$ cat config.mk
export PLATFORM = ihp-sg13g2
export DESIGN_NAME = seq_array_multiplier_flat
export DESIGN_NICKNAME = d
export VERILOG_FILES = /design/src/rtl/seq_array_multiplier_if.sv /design/src/rtl/seq_array_multiplier.sv /design/src/flat_wrapper.sv
export SDC_FILE = /design/constraint.sdc
export NUM_CORES = 1
export LEC_CHECK = 0
export ABC_AREA = 1
export BUFFER_PORTS_ARGS = -buffer_cell sg13g2_buf_2
export CORE_MARGIN = 22
export CORE_UTILIZATION = 40
export DETAILED_ROUTE_END_ITERATION = 12
export SLEW_MARGIN = 10
export SYNTH_ARGS = -nofsm -noshare
export SYNTH_HDL_FRONTEND = slang
export SYNTH_SLANG_ARGS = --single-unit
$ cat constraint.sdc
create_clock -name clk -period 0.9 [get_ports clk]
set_input_delay 0.09 -clock clk [delete_from_list [all_inputs] [get_ports clk]]
set_output_delay 0.09 -clock clk [all_outputs]
set_load 0.1 [all_outputs]
$ cat src/rtl/seq_array_multiplier_if.sv
// Handshake bundle for seq_array_multiplier: operand stream in, product stream out.
// The source side drives operands and accepts products (master); the multiplier is the slave.
interface seq_array_multiplier_if #(
    parameter int WIDTH = 4
);
    logic               in_valid;
    logic               in_ready;
    logic [WIDTH-1:0]   x;
    logic [WIDTH-1:0]   y;
    logic               out_valid;
    logic               out_ready;
    logic [2*WIDTH-1:0] z;
    logic               busy;

    modport master (
        output in_valid, x, y, out_ready,
        input  in_ready, out_valid, z, busy
    );

    modport slave (
        input  in_valid, x, y, out_ready,
        output in_ready, out_valid, z, busy
    );
endinterface

$ cat src/rtl/seq_array_multiplier.sv
// Sequential shift-and-add multiplier: one partial-product row per clock,
// WIDTH rows per product, valid/ready on both sides.
// Optional two's-complement operands: define SEQ_ARRAY_MULTIPLIER_SIGNED_EN.
module seq_array_multiplier #(
    parameter  int WIDTH = 4,
    localparam int CNT_W = $clog2(WIDTH) + 1
) (
    input  logic            clk,
    input  logic            rst,
    seq_array_multiplier_if.slave bus
);

    typedef enum logic [1:0] {
        IDLE = 2'd0,
        RUN  = 2'd1,
        DONE = 2'd2
    } state_t;

    state_t               state_q, state_d;
    logic [WIDTH-1:0]     mcand_q, mcand_d;
    logic [WIDTH-1:0]     mplier_q, mplier_d;
    logic [WIDTH:0]       acc_q, acc_d;
    logic [CNT_W-1:0]     cnt_q, cnt_d;
    logic [2*WIDTH-1:0]   z_q, z_d;

    logic [WIDTH:0]       addend;
    logic [WIDTH:0]       sum;
    logic [2*WIDTH-1:0]   prod;
    logic                 last_row;
    logic [WIDTH-1:0]     cap_mcand;
    logic [WIDTH-1:0]     cap_mplier;
    logic [2*WIDTH-1:0]   z_final;

    // The row counted as last is the one performed on the edge where cnt hits WIDTH-1.
    assign last_row = (cnt_q == CNT_W'(WIDTH - 1));

    // One row of the array: add the multiplicand if the current multiplier bit is set.
    // The carry lands in acc[WIDTH] and is shifted down, so it is never lost.
    assign addend = mplier_q[0] ? {1'b0, mcand_q} : '0;
    assign sum    = acc_q + addend;

    // Product as it will stand after this edge's shift: {sum, mplier} >> 1, low 2*WIDTH bits.
    assign prod   = {sum, mplier_q[WIDTH-1:1]};

`ifdef SEQ_ARRAY_MULTIPLIER_SIGNED_EN
    logic neg_q, neg_d;

    // Magnitudes feed the unsigned core; -2^(WIDTH-1) negates to itself, which
    // read as unsigned is exactly its magnitude.
    assign cap_mcand  = bus.x[WIDTH-1] ? -bus.x : bus.x;
    assign cap_mplier = bus.y[WIDTH-1] ? -bus.y : bus.y;
    assign z_final    = neg_q ? -prod : prod;

    // Result sign is latched at capture since x/y may change during RUN.
    always_ff @(posedge clk) begin
        if (rst) neg_q <= 1'b0;
        else     neg_q <= neg_d;
    end

    // Sign of the product, taken only when operands are accepted.
    always_comb begin
        neg_d = neg_q;
        if (state_q == IDLE && bus.in_valid)
            neg_d = bus.x[WIDTH-1] ^ bus.y[WIDTH-1];
    end
`else
    assign cap_mcand  = bus.x;
    assign cap_mplier = bus.y;
    assign z_final    = prod;
`endif

    // State register; reset discards any operation in flight.
    always_ff @(posedge clk) begin
        if (rst) state_q <= IDLE;
        else     state_q <= state_d;
    end

    // Next-state: accept in IDLE, run WIDTH rows, hold DONE until the consumer takes z.
    always_comb begin
        state_d = state_q;
        unique case (state_q)
            IDLE:    if (bus.in_valid)  state_d = RUN;
            RUN:     if (last_row)      state_d = DONE;
            DONE:    if (bus.out_ready) state_d = IDLE;
            default:                    state_d = IDLE;
        endcase
    end

    // Datapath registers: operands, accumulator, row counter and held product.
    always_ff @(posedge clk) begin
        if (rst) begin
            mcand_q  <= '0;
            mplier_q <= '0;
            acc_q    <= '0;
            cnt_q    <= '0;
            z_q      <= '0;
        end else begin
            mcand_q  <= mcand_d;
            mplier_q <= mplier_d;
            acc_q    <= acc_d;
            cnt_q    <= cnt_d;
            z_q      <= z_d;
        end
    end

    // Datapath next values: capture in IDLE, shift-add in RUN, everything held otherwise.
    // z only changes on the DONE entry edge so it keeps the last product afterwards.
    always_comb begin
        mcand_d  = mcand_q;
        mplier_d = mplier_q;
        acc_d    = acc_q;
        cnt_d    = cnt_q;
        z_d      = z_q;
        unique case (state_q)
            IDLE: begin
                if (bus.in_valid) begin
                    mcand_d  = cap_mcand;
                    mplier_d = cap_mplier;
                    acc_d    = '0;
                    cnt_d    = '0;
                end
            end
            RUN: begin
                acc_d    = {1'b0, sum[WIDTH:1]};
                mplier_d = {sum[0], mplier_q[WIDTH-1:1]};
                cnt_d    = cnt_q + CNT_W'(1);
                if (last_row)
                    z_d = z_final;
            end
            default: ;
        endcase
    end

    assign bus.in_ready  = (state_q == IDLE);
    assign bus.out_valid = (state_q == DONE);
    assign bus.busy      = (state_q == RUN) || (state_q == DONE);
    assign bus.z         = z_q;

endmodule

$ cat src/flat_wrapper.sv
// flat-port wrapper written by rule: the top's interface ports become plain ports
module seq_array_multiplier_flat 
#(
    parameter  int WIDTH = 4,
    localparam int CNT_W = $clog2(WIDTH) + 1
)
  (clk, rst, bus_in_valid, bus_x, bus_y, bus_out_ready, bus_in_ready, bus_out_valid, bus_z, bus_busy);
  seq_array_multiplier_if #(.WIDTH(WIDTH)) bus_i ();
  input  logic clk;
  input  logic rst;
  input wire logic [$bits(bus_i.in_valid)-1:0] bus_in_valid;
  input wire logic [$bits(bus_i.x)-1:0] bus_x;
  input wire logic [$bits(bus_i.y)-1:0] bus_y;
  input wire logic [$bits(bus_i.out_ready)-1:0] bus_out_ready;
  output wire logic [$bits(bus_i.in_ready)-1:0] bus_in_ready;
  output wire logic [$bits(bus_i.out_valid)-1:0] bus_out_valid;
  output wire logic [$bits(bus_i.z)-1:0] bus_z;
  output wire logic [$bits(bus_i.busy)-1:0] bus_busy;
  assign bus_i.in_valid = bus_in_valid;
  assign bus_i.x = bus_x;
  assign bus_i.y = bus_y;
  assign bus_i.out_ready = bus_out_ready;
  assign bus_in_ready = bus_i.in_ready;
  assign bus_out_valid = bus_i.out_valid;
  assign bus_z = bus_i.z;
  assign bus_busy = bus_i.busy;
  seq_array_multiplier #(.WIDTH(WIDTH)) u_core (.clk(clk), .rst(rst), .bus(bus_i));
endmodule
==> reports/metrics.json <==
{
  "run_status": {
    "outcome": "finished, violations left",
    "violations_in_the_final_reports": "negative setup slack"
  },
  "placed_design": {
    "hpwl_um": 3360,
    "gp_congestion": 0.491,
    "post-place-cells": 213,
    "place_ws_ps": -65.4,
    "post_dp_cell_area_mm2": 0.00283,
    "port-buffer-count": 22
  },
  "global_routing": {
    "pin_count_of_the_biggest_net_entering_global_routing": 9,
    "overflow_left_after_global_routing": 0,
    "grt_use_total_pct": 4.36,
    "global_route_wire_length_before_repair_um": 6780,
    "grt_pass1_vias": 1168,
    "grt_antenna_before_repair": 0
  },
  "timing": {
    "final-max-slew-violation-count": 0,
    "fanout_violations": 0,
    "timing.final.ws_setup_ps": -31.7,
    "slew_headroom_pct": 91.4,
    "finalHoldViolCount": 0,
    "hold_slack_ps": 102,
    "setup_viol_count_final": 9,
    "tightestPinTransition_ps": 217,
    "fin_tns_setup_ps": -128,
    "worst_clock_skew_ps": 3.16,
    "fmax_mhz": 1070,
    "rsz0062_at_grt": "yes",
    "final.period_utilization_pct": 104,
    "period_needed_ps": 932
  },
  "final_layout": {
    "final_cell_count_without_fillers": 229,
    "layout-drive-gt1-share_pct": 26.6,
    "diodes": 0,
    "postLayoutCellArea_mm2": 0.00309,
    "layout-area-overhead-vs-synth_pct": 38.9,
    "final_nets": 240,
    "utilization_pct": 57.8
  },
  "clocking": {
    "worst_setup_hold_path_clk_slew_ps": 50,
    "cts_root_buffer": "buf_4",
    "max-clock-path-buffers": 2,
    "cts_htree_levels": 2,
    "hold_buffers": 0,
    "tritoncts_clock_tree": "done",
    "clkLatencyLatePin_ps": 190,
    "tritoncts.num_buffers": 5,
    "cts.sinks": 25
  },
  "logic_synthesis": {
    "synth-compound-area-share_pct": 21.5,
    "synth.mux.area_fraction_pct": 0,
    "ys_seq_area_share_pct": 55.1,
    "synthesis.area_mm2": 0.00222,
    "yosys.area_share.xor_xnor_pct": 1.31,
    "area_share_of_and_or_nand_nor_cells_after_synthesis_pct": 14.5,
    "yosys_warns": 1,
    "synth_cells": 144,
    "synth_comb_area_leader": "compound AO/OA/AOI/OAI gates",
    "ys_seq_elements": 25,
    "synth.lib_cells_used.distinct": 19,
    "synthesis.area_per_instance_um2": 15.4
  },
  "critical_path": {
    "worst_path_largest_cell_delay_ps": 220,
    "critPathCaptureType": "flip-flop",
    "worst_path_max_delay_cell": "dfrbpq_2",
    "crit_fanout": 7,
    "crit_path_start_kind": "flip-flop",
    "number_of_buffers_and_inverters_on_the_critical_path": 0,
    "path_class": "flip-flop to flip-flop",
    "cp.required_ps": 960,
    "arrival_ps": 1000,
    "critical_path.top_delay_family": "simple AND/OR/NAND/NOR gates",
    "crit_path_frequent_cell": "nand3_1",
    "crit_chain": "nand3_1 > o21ai_1 > nand2_2 > nand3_1 > nand3_1 > a21oi_1"
  },
  "floorplan": {
    "die_outline_area_mm2": 0.0141,
    "die_width_um": 119,
    "tapcell.inserted": 0,
    "floorplan.initialDensity_pct": 41.6,
    "design.portCount": 23,
    "die_h_um": 119,
    "placement_rows": 19,
    "core_region_area_mm2": 0.00534
  },
  "pwr": {
    "finalPower_mw": 2.27,
    "power_leakage_nw": 156,
    "power.ir.vdd_worst_mv": 7.41,
    "power.density_cell_area_mw_per_mm2": 735
  },
  "job": {
    "cap_viol_max_count": 0
  },
  "routing": {
    "avgViaCountPerCell": 5.00,
    "detail_route.first_pass.iterations": 4,
    "drt-wirelength-per-cell_um": 18.7,
    "wirelength_um": 4290,
    "detailroute.via_count": 1144,
    "postRouteAntennaNets": 0,
    "remaining_drc_errors": 0,
    "drt_iter0_markers": 39
  },
  "worst_hold_path": {
    "worst_hold_path_type": "input pin to flip-flop"
  }
}
## power breakdown
group          internal, mW  switching (mW)  total (mW)
registers              1.55          0.0238        1.58
clock network         0.216           0.250       0.465
logic                0.0986           0.132       0.231
## cells in the mapped netlist
cell | number | area [µm²]
xnor2_1 | 1 | 14.5
xor2_1 | 1 | 14.5
nor2_2 | 1 | 10.9
nor3_1 | 1 | 9.07
a21oi_1 | 32 | 290
inv_1 | 20 | 109
nand3_1 | 8 | 72.6
buf_1 | 3 | 21.8
nand2b_1 | 3 | 27.2
buf_2 | 1 | 9.07
o21ai_1 | 19 | 172
nand2_1 | 13 | 94.3
nor2_1 | 6 | 43.5
nor2b_1 | 6 | 54.4
tiehi | 1 | 7.26
a221oi_1 | 1 | 14.5
dfrbpq_1 | 25 | 1220
buf_8 | 1 | 23.6
nand2_2 | 1 | 10.9
## worst reg2reg max path, stage by stage, from the launching register on
cell and delay, ps:
dfrbpq_2 220, nand3_1 100, o21ai_1 170, nand2_2 90, nand3_1 70, nand3_1 80
a21oi_1 80
## per-layer routing
| metal | vias to the layer above | global-route usage (%) | wire (µm) |
|---|---|---|---|
| Metal5 | - | 0 | 0 |
| Metal4 | 0 | 0.102 | 78 |
| Metal1 | 643 | - | - |
| Metal2 | 487 | 11.4 | 2470 |
| Metal3 | 14 | 6.57 | 1740 |
## cell families (layout without fill, tap and decap cells)
kind of cell	Yosys count	in the layout
buf+inv	25	86
other cells	1	25
flops	25	25
simple gates	39	39
compound gates	52	52
xor+xnor	2	2
## final cells by class
type	instances	area, µm²
fill	310	2250
sequential	25	1240
multi-input combinational	93	871
timing repair buffer	58	593
tie	25	181
inverter	20	120
clock buffer	5	72.6
clock inverter	3	16.3
## placed cells by master (no fill, tap or decap), types with 2 or more instances in the layout
cell type	instances
dfrbpq_1	19
buf_2	26
o21ai_1	19
inv_1	19
buf_8	4
buf_4	8
dfrbpq_2	6
nand3_1	8
nand2_2	4
nor2b_1	6
nand2b_1	2
tiehi	25
a21oi_2	2
nor2_2	5
nor2_1	2
a21oi_1	30
buf_1	24
nand2_1	10
inv_2	3
## registers in the layout (all words and copies together), names as in the netlist
name	count
u_core.bus.z	8
u_core.acc_q	4
u_core.mcand_q	4
u_core.mplier_q	4
u_core.cnt_q	3
u_core.state_q	2
## worst paths after layout
path | start | endpoint | slack [ps] | depth (start not counted)
worst max register to register | u_core.mplier_q[0] | u_core.acc_q[3] | -30 | 6
worst min-delay path | bus_x[1] | u_core.mcand_q[1] | 100 | 3
worst min register to register | u_core.bus.z[0] | u_core.bus.z[0] | 290 | 2
worst max-delay path | u_core.mplier_q[0] | u_core.acc_q[3] | -30 | 6
## what timing repair did
action / 4_1_cts / 5_1_grt
gates cloned: 0 / 0
pin swaps: 2 / 8
endpoints found under the setup margin: 14 / 21
resized for setup: 5 / 23
endpoints found under the hold margin: 0 / 0
setup buffers: 2 / 7
Note: power is estimated with default switching activity, not from simulation.
